$ cat src/rtl/comb_default_regbank_pkg.sv
// Shared types for the multi-channel register bank: command opcodes, FSM states and
// the channel-index width helper.
package comb_default_regbank_pkg;

    typedef enum logic [1:0] {
        OpClear = 2'd0,
        OpLoad  = 2'd1,
        OpFill  = 2'd2,
        OpInc   = 2'd3
    } op_e;

    typedef enum logic [1:0] {
        StIdle = 2'd0,
        StFill = 2'd1,
        StDone = 2'd2
    } state_e;

    function automatic int unsigned ch_width(input int unsigned nch);
        return (nch > 1) ? $clog2(nch) : 1;
    endfunction

endpackage

$ cat src/rtl/comb_default_regbank_chan.sv
// One bank channel: a WIDTH-bit value plus a written-since-clear flag, updated by a
// clear/load/increment command when we_i is high.
module comb_default_regbank_chan
    import comb_default_regbank_pkg::*;
#(
    parameter int unsigned      WIDTH   = 8,
    parameter logic [WIDTH-1:0] DEFAULT = '0
) (
    input  logic             clk,
    input  logic             rst_n,
    input  logic             we_i,
    input  op_e              op_i,
    input  logic [WIDTH-1:0] data_i,
    output logic [WIDTH-1:0] q_o,
    output logic             vld_o
);

    logic [WIDTH-1:0] q_q, q_d;
    logic             vld_q, vld_d;

    always_comb begin
        q_d   = q_q;
        vld_d = vld_q;
        if (we_i) begin
            unique case (op_i)
                OpClear: begin
                    q_d   = DEFAULT;
                    vld_d = 1'b0;
                end
                OpLoad: begin
                    q_d   = data_i;
                    vld_d = 1'b1;
                end
                OpInc:   q_d = q_q + 1'b1;
                default: ;
            endcase
        end
    end

    always_ff @(posedge clk or negedge rst_n) begin
        if (!rst_n) begin
            q_q   <= DEFAULT;
            vld_q <= 1'b0;
        end else begin
            q_q   <= q_d;
            vld_q <= vld_d;
        end
    end

    assign q_o   = q_q;
    assign vld_o = vld_q;

endmodule

$ cat src/rtl/comb_default_regbank.sv
// Bank of NCH registers behind a valid/ready command port; FILL walks every channel
// with one write per cycle and pulses done at the end.
module comb_default_regbank
    import comb_default_regbank_pkg::*;
#(
    parameter int unsigned      NCH     = 4,
    parameter int unsigned      WIDTH   = 8,
    parameter logic [WIDTH-1:0] DEFAULT = '0,
    localparam int unsigned     CW      = ch_width(NCH)
) (
    input  logic                 clk,
    input  logic                 rst_n,
    input  logic                 cmd_valid_i,
    output logic                 cmd_ready_o,
    input  logic [1:0]           cmd_op_i,
    input  logic [CW-1:0]        cmd_ch_i,
    input  logic [WIDTH-1:0]     cmd_data_i,
    output logic [NCH*WIDTH-1:0] q_o,
    output logic [NCH-1:0]       q_vld_o,
    output logic                 done_o,
    output logic                 err_o
);

    state_e           state_q, state_d;
    logic [CW-1:0]    idx_q, idx_d;
    logic [WIDTH-1:0] fill_q, fill_d;
    logic             err_q, err_d;
    logic             done_q, done_d;

    op_e              op;
    logic             accept;
    logic             ch_ok;
    logic [NCH-1:0]   we;
    op_e              wr_op;
    logic [WIDTH-1:0] wr_data;

    assign op          = op_e'(cmd_op_i);
    assign cmd_ready_o = (state_q == StIdle);
    assign accept      = cmd_valid_i && cmd_ready_o;
    // Out-of-range indices exist only when NCH is not a power of two.
    assign ch_ok       = 32'(cmd_ch_i) < NCH;

    always_comb begin
        we      = '0;
        wr_op   = OpLoad;
        wr_data = fill_q;
        if (state_q == StFill) begin
            for (int unsigned i = 0; i < NCH; i++) begin
                if (idx_q == CW'(i)) we[i] = 1'b1;
            end
        end else if (accept && (op != OpFill) && ch_ok) begin
            for (int unsigned i = 0; i < NCH; i++) begin
                if (cmd_ch_i == CW'(i)) we[i] = 1'b1;
            end
            wr_op   = op;
            wr_data = cmd_data_i;
        end
    end

    always_comb begin
        state_d = state_q;
        idx_d   = idx_q;
        fill_d  = fill_q;
        err_d   = 1'b0;
        done_d  = 1'b0;
        unique case (state_q)
            StIdle: begin
                if (accept) begin
                    if (op == OpFill) begin
                        state_d = StFill;
                        idx_d   = '0;
                        fill_d  = cmd_data_i;
                    end else if (!ch_ok) begin
                        err_d = 1'b1;
                    end
                end
            end
            StFill: begin
                idx_d = idx_q + CW'(1);
                if (idx_q == CW'(NCH - 1)) begin
                    state_d = StDone;
                    idx_d   = '0;
                    done_d  = 1'b1;
                end
            end
            StDone:  state_d = StIdle;
            default: state_d = StIdle;
        endcase
    end

    always_ff @(posedge clk or negedge rst_n) begin
        if (!rst_n) begin
            state_q <= StIdle;
            idx_q   <= '0;
            fill_q  <= '0;
            err_q   <= 1'b0;
            done_q  <= 1'b0;
        end else begin
            state_q <= state_d;
            idx_q   <= idx_d;
            fill_q  <= fill_d;
            err_q   <= err_d;
            done_q  <= done_d;
        end
    end

    assign err_o  = err_q;
    assign done_o = done_q;

    for (genvar g = 0; g < NCH; g++) begin : g_chan
        comb_default_regbank_chan #(
            .WIDTH   (WIDTH),
            .DEFAULT (DEFAULT)
        ) u_chan (
            .clk    (clk),
            .rst_n  (rst_n),
            .we_i   (we[g]),
            .op_i   (wr_op),
            .data_i (wr_data),
            .q_o    (q_o[g*WIDTH +: WIDTH]),
            .vld_o  (q_vld_o[g])
        );
    end

endmodule

$ cat config.mk
export PLATFORM = asap7
export DESIGN_NAME = comb_default_regbank
export DESIGN_NICKNAME = d
export VERILOG_FILES = /design/src/rtl/comb_default_regbank_pkg.sv /design/src/rtl/comb_default_regbank_chan.sv /design/src/rtl/comb_default_regbank.sv
export SDC_FILE = /design/constraint.sdc
export NUM_CORES = 1
export LEC_CHECK = 0
export ABC_CLOCK_PERIOD_IN_PS = 300
export BUFFER_PORTS_ARGS = -buffer_cell BUFx2_ASAP7_75t_R
export CAP_MARGIN = 20
export CORE_MARGIN = 1
export CORE_UTILIZATION = 48
export CORNER = TC
export CTS_CLUSTER_DIAMETER = 50
export CTS_CLUSTER_SIZE = 12
export DETAILED_ROUTE_END_ITERATION = 12
export HOLD_SLACK_MARGIN = 12.0
export PLACE_DENSITY = 0.73
export REMOVE_ABC_BUFFERS = 1
export SLEW_MARGIN = 40
export SYNTH_ARGS = -nofsm -noshare
export SYNTH_HDL_FRONTEND = slang
export SYNTH_SLANG_ARGS = --single-unit
$ cat constraint.sdc
# times in ps, capacitances in fF
create_clock -name clk -period 300 [get_ports clk]
set_clock_uncertainty 10 [all_clocks]
set_input_delay 0 -clock clk [delete_from_list [all_inputs] [get_ports clk]]
set_output_delay 0 -clock clk [all_outputs]
set_load 5 [all_outputs]
$ cat asap7_excerpts/config.mk
# From asap7/config.mk (excerpt)
# The design's config.mk overrides what is set with ?=.
export DONT_USE_CELLS          = *x1p*_ASAP7* *xp*_ASAP7*
export DONT_USE_CELLS          += SDF* ICG*
export MIN_ROUTING_LAYER       ?= M2
export MIN_CLK_ROUTING_LAYER   ?= M4
export MAX_ROUTING_LAYER       ?= M7
$ cat asap7_excerpts/tech.lef
# From asap7/lef/asap7_tech_1x_201209.lef (excerpt)
LAYER M2
  TYPE ROUTING ;
  DIRECTION HORIZONTAL ;
  WIDTH 0.018 ;
  PITCH 0.045 0.036 ;
END M2
LAYER M3
  TYPE ROUTING ;
  DIRECTION VERTICAL ;
  PITCH 0.036 ;
  WIDTH 0.018 ;
END M3
LAYER M4
  TYPE ROUTING ;
  DIRECTION HORIZONTAL ;
  PITCH 0.048 ;
  WIDTH 0.024 ;
END M4
LAYER M5
  TYPE ROUTING ;
  DIRECTION VERTICAL ;
  PITCH 0.048 ;
  WIDTH 0.024 ;
END M5
LAYER M6
  TYPE ROUTING ;
  DIRECTION HORIZONTAL ;
  PITCH 0.064 ;
  WIDTH 0.032 ;
END M6
LAYER M7
  TYPE ROUTING ;
  DIRECTION VERTICAL ;
  PITCH 0.064 ;
  WIDTH 0.032 ;
  TYPE ROUTING ;
  DIRECTION VERTICAL ;
END M7
# From asap7/lef/asap7sc7p5t_28_R_1x_220121a.lef (excerpt)
SITE asap7sc7p5t
  CLASS CORE ;
  SIZE 0.054 BY 0.270 ;
END asap7sc7p5t
$ cat asap7_excerpts/setRC.tcl
# From asap7/setRC.tcl (excerpt)
# kohm/um and fF/um, for estimates until the routed wires are extracted.
set_layer_rc -layer M2 -resistance 4.62311E-02 -capacitance 1.84542E-01
set_layer_rc -layer M3 -resistance 3.63251E-02 -capacitance 1.53955E-01
set_layer_rc -layer M4 -resistance 2.03083E-02 -capacitance 1.89434E-01
set_layer_rc -layer M5 -resistance 1.93005E-02 -capacitance 1.71593E-01
set_layer_rc -layer M6 -resistance 1.18619E-02 -capacitance 1.76146E-01
set_layer_rc -layer M7 -resistance 1.25311E-02 -capacitance 1.47030E-01
set_wire_rc -signal -resistance 3.23151E-02 -capacitance 1.73323E-01
set_wire_rc -clock -resistance 5.13971E-02 -capacitance 1.44549E-01
$ cat asap7_excerpts/cells.lib
/* An excerpt, not the whole library; the values are those that the flow read. Cells: for some kinds
   of gate, the type with the most total area after synthesis of the first run. Some cells of the
   worst setup path after layout of the first run are included. Delay tables are given for some arcs
   of that path, cut to the rows and columns near its slews and loads. Of an arc's conditions, only
   those that set its delay on the path are kept. All files have the units and conditions of the
   first. Other cells, attributes and tables are omitted. */
/* asap7/lib/NLDM/asap7sc7p5t_AO_RVT_TT_nldm_211120.lib.gz */
library (asap7sc7p5t_AO_RVT_TT_nldm_211120) {
  delay_model : table_lookup;
  capacitive_load_unit (1,ff);
  leakage_power_unit : "1pW";
  time_unit : "1ps";
  voltage_unit : "1V";
  nom_temperature : 25;
  nom_voltage : 0.7;
  operating_conditions (PVT_0P7V_25C) {
    process : 1;
    temperature : 25;
    voltage : 0.7;
  }
  lu_table_template (delay_template_7x7_x1) {
    variable_1 : input_net_transition;
    variable_2 : total_output_net_capacitance;
  }
  cell (AO21x1_ASAP7_75t_R) {
    area : 0.08748;
    leakage_power () {
      value : 121.333;
    }
    pin (Y) {
      direction : output;
      function : "(A1 * A2) + (B)";
    }
    pin (A1) {
      direction : input;
      capacitance : 0.556025;
    }
    pin (A2) {
      direction : input;
      capacitance : 0.57002;
    }
    pin (B) {
      direction : input;
      capacitance : 0.570737;
    }
  }
  cell (AOI21x1_ASAP7_75t_R) {
    area : 0.11664;
    pin (Y) {
      direction : output;
      function : "(!A1 * !B) + (!A2 * !B)";
      timing () {
        related_pin : "B";
        timing_sense : negative_unate;
        timing_type : combinational;
        when : "(A1 * !A2)";
        cell_rise (delay_template_7x7_x1) {
          index_1 ("5, 10, 20");
          index_2 ("0.36, 0.72");
          values ( \
            "8.80199, 10.2761", \
            "10.3047, 11.7541", \
            "13.0771, 14.8806" \
          );
        }
      }
    }
    pin (A1) {
      direction : input;
      capacitance : 1.11252;
    }
    pin (A2) {
      direction : input;
      capacitance : 0.963289;
    }
    pin (B) {
      direction : input;
      capacitance : 1.13437;
    }
  }
}
/* asap7/lib/NLDM/asap7sc7p5t_INVBUF_RVT_TT_nldm_220122.lib.gz */
library (asap7sc7p5t_INVBUF_RVT_TT_nldm_211120) {
  lu_table_template (delay_template_7x7_x1) {
    variable_1 : input_net_transition;
    variable_2 : total_output_net_capacitance;
  }
  cell (BUFx2_ASAP7_75t_R) {
    area : 0.0729;
    pin (Y) {
      direction : output;
      function : "A";
      timing () {
        related_pin : "A";
        timing_sense : positive_unate;
        timing_type : combinational;
        cell_rise (delay_template_7x7_x1) {
          index_1 ("10, 20");
          index_2 ("1.44, 2.88");
          values ( \
            "18.9382, 22.2233", \
            "22.2077, 25.515" \
          );
        }
      }
    }
    pin (A) {
      direction : input;
      capacitance : 0.534279;
    }
  }
  cell (INVx1_ASAP7_75t_R) {
    area : 0.04374;
    leakage_power () {
      value : 51.1588;
    }
    pin (Y) {
      direction : output;
      function : "!A";
    }
    pin (A) {
      direction : input;
      capacitance : 0.619928;
    }
  }
}
/* asap7/lib/NLDM/asap7sc7p5t_OA_RVT_TT_nldm_211120.lib.gz */
library (asap7sc7p5t_OA_RVT_TT_nldm_211120) {
  cell (OA21x2_ASAP7_75t_R) {
    area : 0.10206;
    leakage_power () {
      value : 177.822;
    }
    pin (Y) {
      direction : output;
      function : "(A1 * B) + (A2 * B)";
    }
    pin (A1) {
      direction : input;
      capacitance : 0.554684;
    }
    pin (A2) {
      direction : input;
      capacitance : 0.584891;
    }
    pin (B) {
      direction : input;
      capacitance : 0.572654;
    }
  }
}
/* asap7/lib/NLDM/asap7sc7p5t_SEQ_RVT_TT_nldm_220123.lib */
library (asap7sc7p5t_SEQ_RVT_TT_nldm_220123) {
  lu_table_template (delay_template_7x7) {
    variable_1 : input_net_transition;
    variable_2 : total_output_net_capacitance;
  }
  cell (DFFASRHQNx1_ASAP7_75t_R) {
    area : 0.37908;
    leakage_power () {
      value : 288.555;
    }
    pin (QN) {
      direction : output;
      function : "IQN";
      timing () {
        related_pin : "CLK";
        timing_sense : non_unate;
        timing_type : rising_edge;
        cell_rise (delay_template_7x7) {
          index_1 ("40, 80");
          index_2 ("1.44, 2.88");
          values ( \
            "67.1315, 75.668", \
            "75.034, 83.5705" \
          );
        }
      }
    }
    pin (CLK) {
      direction : input;
      capacitance : 0.462899;
    }
    pin (D) {
      direction : input;
      capacitance : 0.561679;
    }
    pin (RESETN) {
      direction : input;
      capacitance : 0.73979;
    }
    pin (SETN) {
      direction : input;
      capacitance : 1.07945;
    }
    ff (IQN,IQNN) {
      clear : "!SETN";
      clocked_on : "CLK";
      next_state : "!D";
      preset : "!RESETN";
    }
  }
}
/* asap7/lib/NLDM/asap7sc7p5t_SIMPLE_RVT_TT_nldm_211120.lib.gz */
library (asap7sc7p5t_SIMPLE_RVT_TT_nldm_211120) {
  lu_table_template (delay_template_7x7_x1) {
    variable_1 : input_net_transition;
    variable_2 : total_output_net_capacitance;
  }
  cell (AND3x4_ASAP7_75t_R) {
    area : 0.20412;
    pin (Y) {
      direction : output;
      function : "(A * B * C)";
      timing () {
        related_pin : "B";
        timing_sense : positive_unate;
        timing_type : combinational;
        cell_rise (delay_template_7x7_x1) {
          index_1 ("20, 40");
          index_2 ("2.88, 5.76, 11.52");
          values ( \
            "31.0746, 35.2876, 42.3055", \
            "35.4894, 39.7182, 46.8363" \
          );
        }
      }
    }
    pin (A) {
      direction : input;
      capacitance : 0.994911;
    }
    pin (B) {
      direction : input;
      capacitance : 0.952843;
    }
    pin (C) {
      direction : input;
      capacitance : 0.984791;
    }
  }
}
# [The excerpt's cells in the synthesized netlist of the first run]
[synth_cells_by_type] cell_type="DFFASRHQNx1" count=49 area_um2=18.575
[synth_cells_by_type] cell_type="AO21x1" count=66 area_um2=5.774
[synth_cells_by_type] cell_type="INVx1" count=59 area_um2=2.581
[synth_cells_by_type] cell_type="OA21x2" count=24 area_um2=2.449
[synth_cells_by_type] cell_type="BUFx2" count=10 area_um2=0.729
[synth_cells_by_type] cell_type="AOI21x1" count=5 area_um2=0.583
[synth_cells_by_type] cell_type="AND3x4" count=1 area_um2=0.204
[synth_cells_by_type] cell_type="types not in the excerpt (19)" count=124 area_um2=12.801
[synth_cells_by_type] cell_type="total" count=338 area_um2=43.696

# [Cell delays on the worst setup path of the routed design of the first run]
# With extracted wires. A load is pins plus wire; the timer also models wire resistance, so a delay can differ from the table's value at that load.
[layout_path_start] path_kind="register to register" launch_clock_arrival_ps=58.4
[layout_arcs] cell_type="DFFASRHQNx1" arc="CLK->QN" edges="rise->rise" wire_delay_in_ps=0.0 in_slew_ps=45.4 load_fF=2.39 cell_delay_ps=73.8 out_arrival_ps=132.1
[layout_arcs] cell_type="AND3x4" arc="B->Y" edges="rise->rise" wire_delay_in_ps=0.1 in_slew_ps=35.3 load_fF=5.25 cell_delay_ps=37.8 out_arrival_ps=170.0
[layout_arcs] cell_type="AND3x1" arc="C->Y" edges="rise->rise" wire_delay_in_ps=0.3 in_slew_ps=20.4 load_fF=4.95 cell_delay_ps=44.4 out_arrival_ps=214.7
[layout_arcs] cell_type="AOI22x1" arc="B1->Y" edges="rise->fall" wire_delay_in_ps=0.7 in_slew_ps=50.7 load_fF=3.23 cell_delay_ps=26.1 out_arrival_ps=241.5
[layout_arcs] cell_type="OA211x2" arc="B->Y" edges="fall->fall" wire_delay_in_ps=0.5 in_slew_ps=37.7 load_fF=1.23 cell_delay_ps=46.2 out_arrival_ps=288.3
[layout_arcs] cell_type="AOI21x1" arc="B->Y" edges="fall->rise" wire_delay_in_ps=0.1 in_slew_ps=14.6 load_fF=0.57 cell_delay_ps=12.5 out_arrival_ps=300.9
[layout_arcs] cell_type="BUFx2" arc="A->Y" edges="rise->rise" wire_delay_in_ps=0.0 in_slew_ps=19.8 load_fF=0.70 cell_delay_ps=20.5 out_arrival_ps=321.4
[layout_path_end] arrival_ps=321.5 t_required_ps=333.1 slack_ps=11.6

==> results_dict.tcl, run 1 <==
set metrics [dict create \
    gr-usage-all-layers 0.09122 \
    synthToLayoutAreaGrowth_pct 28.43 \
    synth_seq_cells 49 \
    criticalPathCategory "reg -> reg" \
    die_h_um 11.54 \
    slowest_stage "DFFASRHQNx1" \
    mostFrequentLayoutCells "110 x BUFx2, 66 x AO21x1, 59 x INVx1, 49 x DFFASRHQNx1, 49 x TIEHIx1" \
    diodes 0 \
    avgViaCountPerCell 6.548 \
    maxSlewHeadroom 0.5055 \
    reg2reg_slack_ps 12 \
    syn-mean-instance-area_um2 0.1293 \
    cts_tree "done" \
    rr_startpoint "state_q[0]" \
    drtIter0Drc 85 \
    final_nets 508 \
    reg2reg_to "g_chan[2].u_chan.q_o[0]" \
    cts_buffer_depth 2 \
    ir_drop_uv 5807 \
    final_common_cell "BUFx2" \
    cts_setup_buffers 0 \
    cts-htree-levels 2 \
    start_kind "register" \
    grt_max_degree 50 \
    critPathBufInv 1 \
    portBuffers 52 \
    rsz0062_at_grt "no" \
    cts_buffers 5 \
    period_share 0.9612 \
    die_x_um 11.54 \
    drv_slew 0 \
    hold_ws_ps 6.891 \
    wire_per_inst_um 1.761 \
    pre_cts_ws_ps 26.62 \
    die_area_um2 133.2 \
    fin_crit_ps 288.4 \
    fin_tns_setup_ps 0 \
    cp_data_required_time_ps 333 \
    postRouteAntennaNets 0 \
    num_rows 35 \
    cap_violations 0 \
    core_um2 89.81 \
    power_leakage_nw 40.27 \
    drc 0 \
    finalHoldViolations 0 \
    synthCells 338 \
    reg2regPathDepth 6 \
    wirelength_um 993 \
    setup-violations-final 0 \
    end_kind "register" \
    final_cells 564 \
    synthDistinctLibCells 26 \
    crit_path_max_fanout 8 \
    fillers 517 \
    powerDensity_nw_per_um2 20880 \
    hp-class "in -> async" \
    grt_remaining_overflow 0 \
    critPathTopFamily "compound AO/OA/AOI/OAI gates" \
    first_pass_iters 3 \
    cpPeakStageDelay_ps 74 \
    cts_root_buf "BUFx2" \
    path_clk_slew_ps 45 \
    worstMarginPinSlew_ps 158.2 \
    start_util 0.4865 \
    numClockSinks 49 \
    netlist_area_um2 43.70 \
    grt_pass1_wl_um 1610 \
    clock_latency_ps 58 \
    cts-resized-gates 0 \
    fmax_ghz 3.468 \
    yosysWarnings 1 \
    ios 54 \
    dp_cells 502 \
    drive_gt1_frac 0.3866 \
    dp_hpwl_um 677.5 \
    routabilityCongestion 0.5398 \
    synth-seq-area-share 0.4251 \
    setup_slack_ps 11.65 \
    worstPathCellList "AND3x4 > AND3x1 > AOI22x1 > OA211x2 > AOI21x1 > BUFx2" \
    status "complete, no violations" \
    first_global_vias 3420 \
    cts_hold_buf 53 \
    worst_ep_arrival_time_ps 321 \
    routed-via-count 3693 \
]
==> registers in the layout (all words and copies together) (netlist names) <==
name                 flops
state_q                  2
idx_q                    2
g_chan.u_chan.vld_o      4
fill_q                   8
done_o                   1
g_chan.u_chan.q_o       32
==> Yosys cell counts <==
library cell  count  area [um^2]
TIEHIx1           1      0.04374
AND3x4            1       0.2041
NAND3x1           1       0.1604
AOI21x1           5       0.5832
AND2x2           11       0.9623
AO32x1            3       0.3499
OA21x2           24        2.449
AOI22x1           4       0.5832
AO21x1           66        5.774
INVx1            59        2.581
AO22x1            9        1.181
AND4x1            4       0.4082
OR3x1             9       0.7873
AO22x2           12        1.750
BUFx6f            2       0.2916
DFFASRHQNx1      49        18.57
OR4x1             4       0.4082
BUFx3             7       0.6124
OR2x2            12        1.050
AOI211x1          1       0.1750
BUFx2            10       0.7290
OAI21x1           4       0.4666
NOR2x1           18        1.575
AND3x1           17        1.487
TIELOx1           1      0.04374
OA211x2           4       0.4666
==> per-layer routing <==
| layer | vias to the layer above | wire length, um | global-route usage |
|---|---|---|---|
| M1 | 1405 | - | - |
| M2 | 1997 | 368 | 0.2090 |
| M3 | 264 | 489 | 0.1896 |
| M4 | 27 | 114 | 0.02870 |
| M5 | 0 | 20 | 0.01641 |
| M6 | 0 | 0 | 0 |
| M7 | - | 0 | 0 |
==> power by group <==
| group | internal, mW | leakage, nW | switching [mW] |
|---|---|---|---|
| registers | 0.310 | 8.37 | 0.0693 |
| clock network | 0.0482 | 1.02 | 0.0627 |
| logic | 0.302 | 30.9 | 0.380 |
==> worst register-to-register path, delay by kind of cell (launching register included) <==
| family | cells | stage delay [ps] |
|---|---|---|
| simple gates | 2 | 83 |
| flops | 1 | 74 |
| compound gates | 3 | 86 |
| buf+inv | 1 | 20 |
==> kinds of logic (layout without fill, tap and decap cells) <==
logic type	Yosys count	after routing	synth area share
and+or+nand+nor	77	77	0.1612
DFF	49	49	0.4251
AOI/OAI and AO/OA	132	132	0.3153
other	2	50	0.002002
buffers and inverters	78	186	0.09643
==> stage by stage <==
stage	area [um^2]	util	total power, mW
2_1_floorplan	44.16	-	0.8625
3_3_place_gp	51.31	0.5713	1.024
3_5_place_dp	51.32	0.5714	1.031
4_1_cts	56.03	0.6239	1.171
5_1_grt	56.12	0.6248	1.213
6_report	56.12	0.6248	1.172
==> area by class of cell <==
type / instances / area, um^2 / area share
tie cells: 50 / 2.187 / 0.03897
clock buffers: 8 / 0.8456 / 0.01507
well taps: 70 / 2.041 / 0.03637
inverters: 59 / 2.581 / 0.04599
multi-input cells: 209 / 20.82 / 0.3710
repair buffers: 119 / 9.069 / 0.1616
flip-flops and latches: 49 / 18.57 / 0.3310
==> worst max-delay path by stage <==
stage               startpoint                 endpoint  slack [ps]  cells past startpoint
floorplan           state_q[1]  g_chan[2].u_chan.q_o[7]         -47                      5
CTS                 state_q[0]  g_chan[2].u_chan.q_o[0]          14                      6
global placement    state_q[0]  g_chan[1].u_chan.q_o[2]          32                      5
detailed placement  state_q[0]  g_chan[0].u_chan.q_o[5]          27                      6
finish              state_q[0]  g_chan[2].u_chan.q_o[0]          12                      6
global route        state_q[0]  g_chan[2].u_chan.q_o[0]           4                      6
Power figures use the tool's default switching activity.
==> run 2, diff against run 1 <==
--- a/config.mk
+++ b/config.mk
@@ -15,9 +15,11 @@
 export CTS_CLUSTER_SIZE = 12
 export DETAILED_ROUTE_END_ITERATION = 12
 export HOLD_SLACK_MARGIN = 12.0
-export PLACE_DENSITY = 0.73
+export PLACE_DENSITY = 0.82
 export REMOVE_ABC_BUFFERS = 1
 export SLEW_MARGIN = 40
 export SYNTH_ARGS = -nofsm -noshare
 export SYNTH_HDL_FRONTEND = slang
+export SYNTH_HIERARCHICAL = 1
+export SYNTH_MINIMUM_KEEP_SIZE = 0
 export SYNTH_SLANG_ARGS = --single-unit
==> results_dict.tcl, run 2 <==
set metrics [dict create \
    die_area_um2 139.7 \
    cts_tree "done" \
    final_nets 572 \
    netlist_area_um2 46.28 \
    mostFrequentLayoutCells "108 x BUFx2, 64 x INVx1, 54 x AO21x1, 49 x DFFASRHQNx1, 49 x TIEHIx1" \
    clock_latency_ps 59 \
    cp_data_required_time_ps 346 \
    postRouteAntennaNets 0 \
    gr-usage-all-layers 0.1061 \
    largest_register_ffs 32 \
    maxSlewHeadroom 0.4733 \
    cp_common_cell "OA21x2" \
    grt_remaining_overflow 0 \
    first_global_vias 4095 \
    dp_hpwl_um 858.8 \
    slowest_stage "DFFASRHQNx1" \
    m4_length_um 164 \
    seqCellArea_um2 18.57 \
    p_comb_frac 0.651 \
    num_rows 36 \
    final_area_um2 61.99 \
    ios 54 \
    synthCells 370 \
    drive_gt1_frac 0.3752 \
    cts_root_buf "BUFx2" \
    cap_violations 0 \
    path_clk_slew_ps 45 \
    core_um2 95.00 \
    rsz0062_at_grt "yes" \
    worstPathCellList "AND3x2 > OA21x2 > BUFx3 > NOR2x1 > AO21x2 > OA22x2 > OA21x2 > AO32x1" \
    grt_max_degree 50 \
    cts_buffers 5 \
    hp-class "in -> reg" \
    power_leakage_nw 47.04 \
    start_kind "register" \
    setup-violations-final 4 \
    diodes 0 \
    fmax_ghz 3.316 \
    drtIter0Drc 198 \
    grt_pass1_wl_um 1917 \
    finalHoldViolations 0 \
    cpPeakStageDelay_ps 71 \
    cts-htree-levels 2 \
    wirelength_um 1225 \
    drv_slew 0 \
    internal_power_mw 0.7898 \
    end_kind "register" \
    setup_slack_ps -1.539 \
    final_common_cell "BUFx2" \
    numClockSinks 49 \
    status "finished with violations" \
    synth_seq_cells 49 \
    cts_buffer_depth 2 \
    switching_share 0.4499 \
    fillers 462 \
    placed_cell_area_um2 57.05 \
    period_share 1.005 \
    crit_path_max_fanout 7 \
    multi_input_area_um2 23.21 \
    routed-via-count 4523 \
    die_h_um 11.82 \
    async_flop_share 1.000 \
    netSwitchingPower_mw 0.6461 \
    powerDensity_nw_per_um2 23160 \
    yosysWarnings 36 \
    first_pass_iters 4 \
    worstMarginPinSlew_ps 168.5 \
    start_util 0.4871 \
    die_x_um 11.82 \
    ir_drop_uv 6888 \
    portBuffers 52 \
    p_seq_frac 0.285 \
    synth_top_area_frac 0.4014 \
    p_clk_frac 0.065 \
    fin_crit_ps 301.5 \
    wire_per_inst_um 1.948 \
    fin_tns_setup_ps -3.864 \
    routabilityCongestion 0.5521 \
    drc 0 \
    synth-main-ff-cell "DFFASRHQNx1" \
    yosysMostFrequentCell "INVx1" \
    violations "negative setup slack" \
    synthToLayoutAreaGrowth_pct 33.96 \
    worst_ep_arrival_time_ps 348 \
    synthDistinctLibCells 29 \
    synthTopCellsByArea "DFFASRHQNx1 40%, AO21x1 11%, AO32x1 6.8%, INVx1 6.0%, AND3x1 3.8%" \
    m3_length_um 640 \
    synth.cells.most_frequent "64 x INVx1, 57 x AO21x1, 49 x DFFASRHQNx1" \
    synth-seq-area-share 0.4014 \
    criticalPathCategory "reg -> reg" \
    avgViaCountPerCell 7.191 \
    yosysTopAreaCell "DFFASRHQNx1" \
    wl_m2_um 375 \
    syn-mean-instance-area_um2 0.1251 \
]
## run 2: changes by cell type after synthesis, sizes merged, moves of 5 or more
cell / change
AO32: +24
AO22: -16
NAND2: +13
OR2: -12
OA21: -11
OR3: +8
OR5: +8
INV: +5
## run 2: layout make-up
cell class,instances,area share
Clock buffer,7,0.009878
Inverter,64,0.04516
Multi-Input combinational cell,234,0.3744
Sequential cell,49,0.2996
Tap cell,72,0.03387
Tie cell,50,0.03528
Timing Repair Buffer,153,0.2018
## run 2: stage by stage
| step | setup WS, ps | hold slack [ps] | util | power (mW) | std cells |
|---|---|---|---|---|---|
| after floorplan | -166.0 | -31.16 | - | 1.038 | 397 |
| after global placement | 7.228 | 16.14 | 0.6004 | 1.284 | 568 |
| after detailed placement | 1.967 | 16.28 | 0.6005 | 1.299 | 568 |
| after CTS | 0.5778 | 12.10 | 0.6420 | 1.418 | 620 |
| after global routing | -5.207 | 13.31 | 0.6525 | 1.483 | 629 |
| final | -1.539 | 14.30 | 0.6525 | 1.436 | 629 |
## run 2: routing by layer
| layer | vias up | global-route usage | part of all wire |
|---|---|---|---|
| M3 | 398 | 0.2329 | 0.52 |
| M2 | 2431 | 0.2334 | 0.31 |
| M6 | 0 | 0 | 0 |
| M4 | 52 | 0.02268 | 0.13 |
| M7 | - | 0 | 0 |
| M1 | 1642 | - | - |
| M5 | 0 | 0.02651 | 0.036 |
## run 2: path summary, 6_finish.rpt
kind / cells past startpoint / to / startpoint / slack, ps
setup / recovery: 8 / g_chan[3].u_chan/q_o[0] / state_q[0] / -2
hold / removal: 6 / fill_q[0] / cmd_data_i[0] / 14
setup reg to reg: 8 / g_chan[3].u_chan/q_o[0] / state_q[0] / -2
hold reg to reg: 2 / g_chan[1].u_chan/vld_o / g_chan[1].u_chan/vld_o / 58
max in group asynchronous: 6 / idx_q[0] / rst_n / 211
min in group asynchronous: 6 / g_chan[2].u_chan/q_o[0] / rst_n / 20
## run 2: logic make-up (layout without fill, tap and decap cells)
family                 Yosys count  count (layout)  share of synthesized area
buffers and inverters           81             224                    0.09452
and+or+nand+nor                109             109                     0.2177
DFF                             49              49                     0.4014
AOI/OAI and AO/OA              125             125                     0.2807
other                            6              50                   0.005671
## run 2: what timing repair did
item,in CTS,in global routing
endpoints found under the setup margin,6,14
gates resized for setup,3,8
hold buffers,45,5
pin swaps,1,3
cloned,0,2
hold endpoints to repair,90,52
setup buffers,0,2
## run 2: power by group through the flow
stage | Sequential, mW | Clock [mW] | Combinational [mW]
3_3_place_gp | 0.411 | 0 | 0.873
5_1_grt | 0.415 | 0.0991 | 0.969
6_report | 0.409 | 0.0931 | 0.934
2_1_floorplan | 0.419 | 0 | 0.619
3_5_place_dp | 0.414 | 0 | 0.885
4_1_cts | 0.407 | 0.0934 | 0.918
## run 2: critical path: cells and delay by family, from the launching register on
family | cells | cell delay (ps)
buf+inv | 1 | 27
flops | 1 | 71
compound gates | 5 | 146
simple gates | 2 | 45
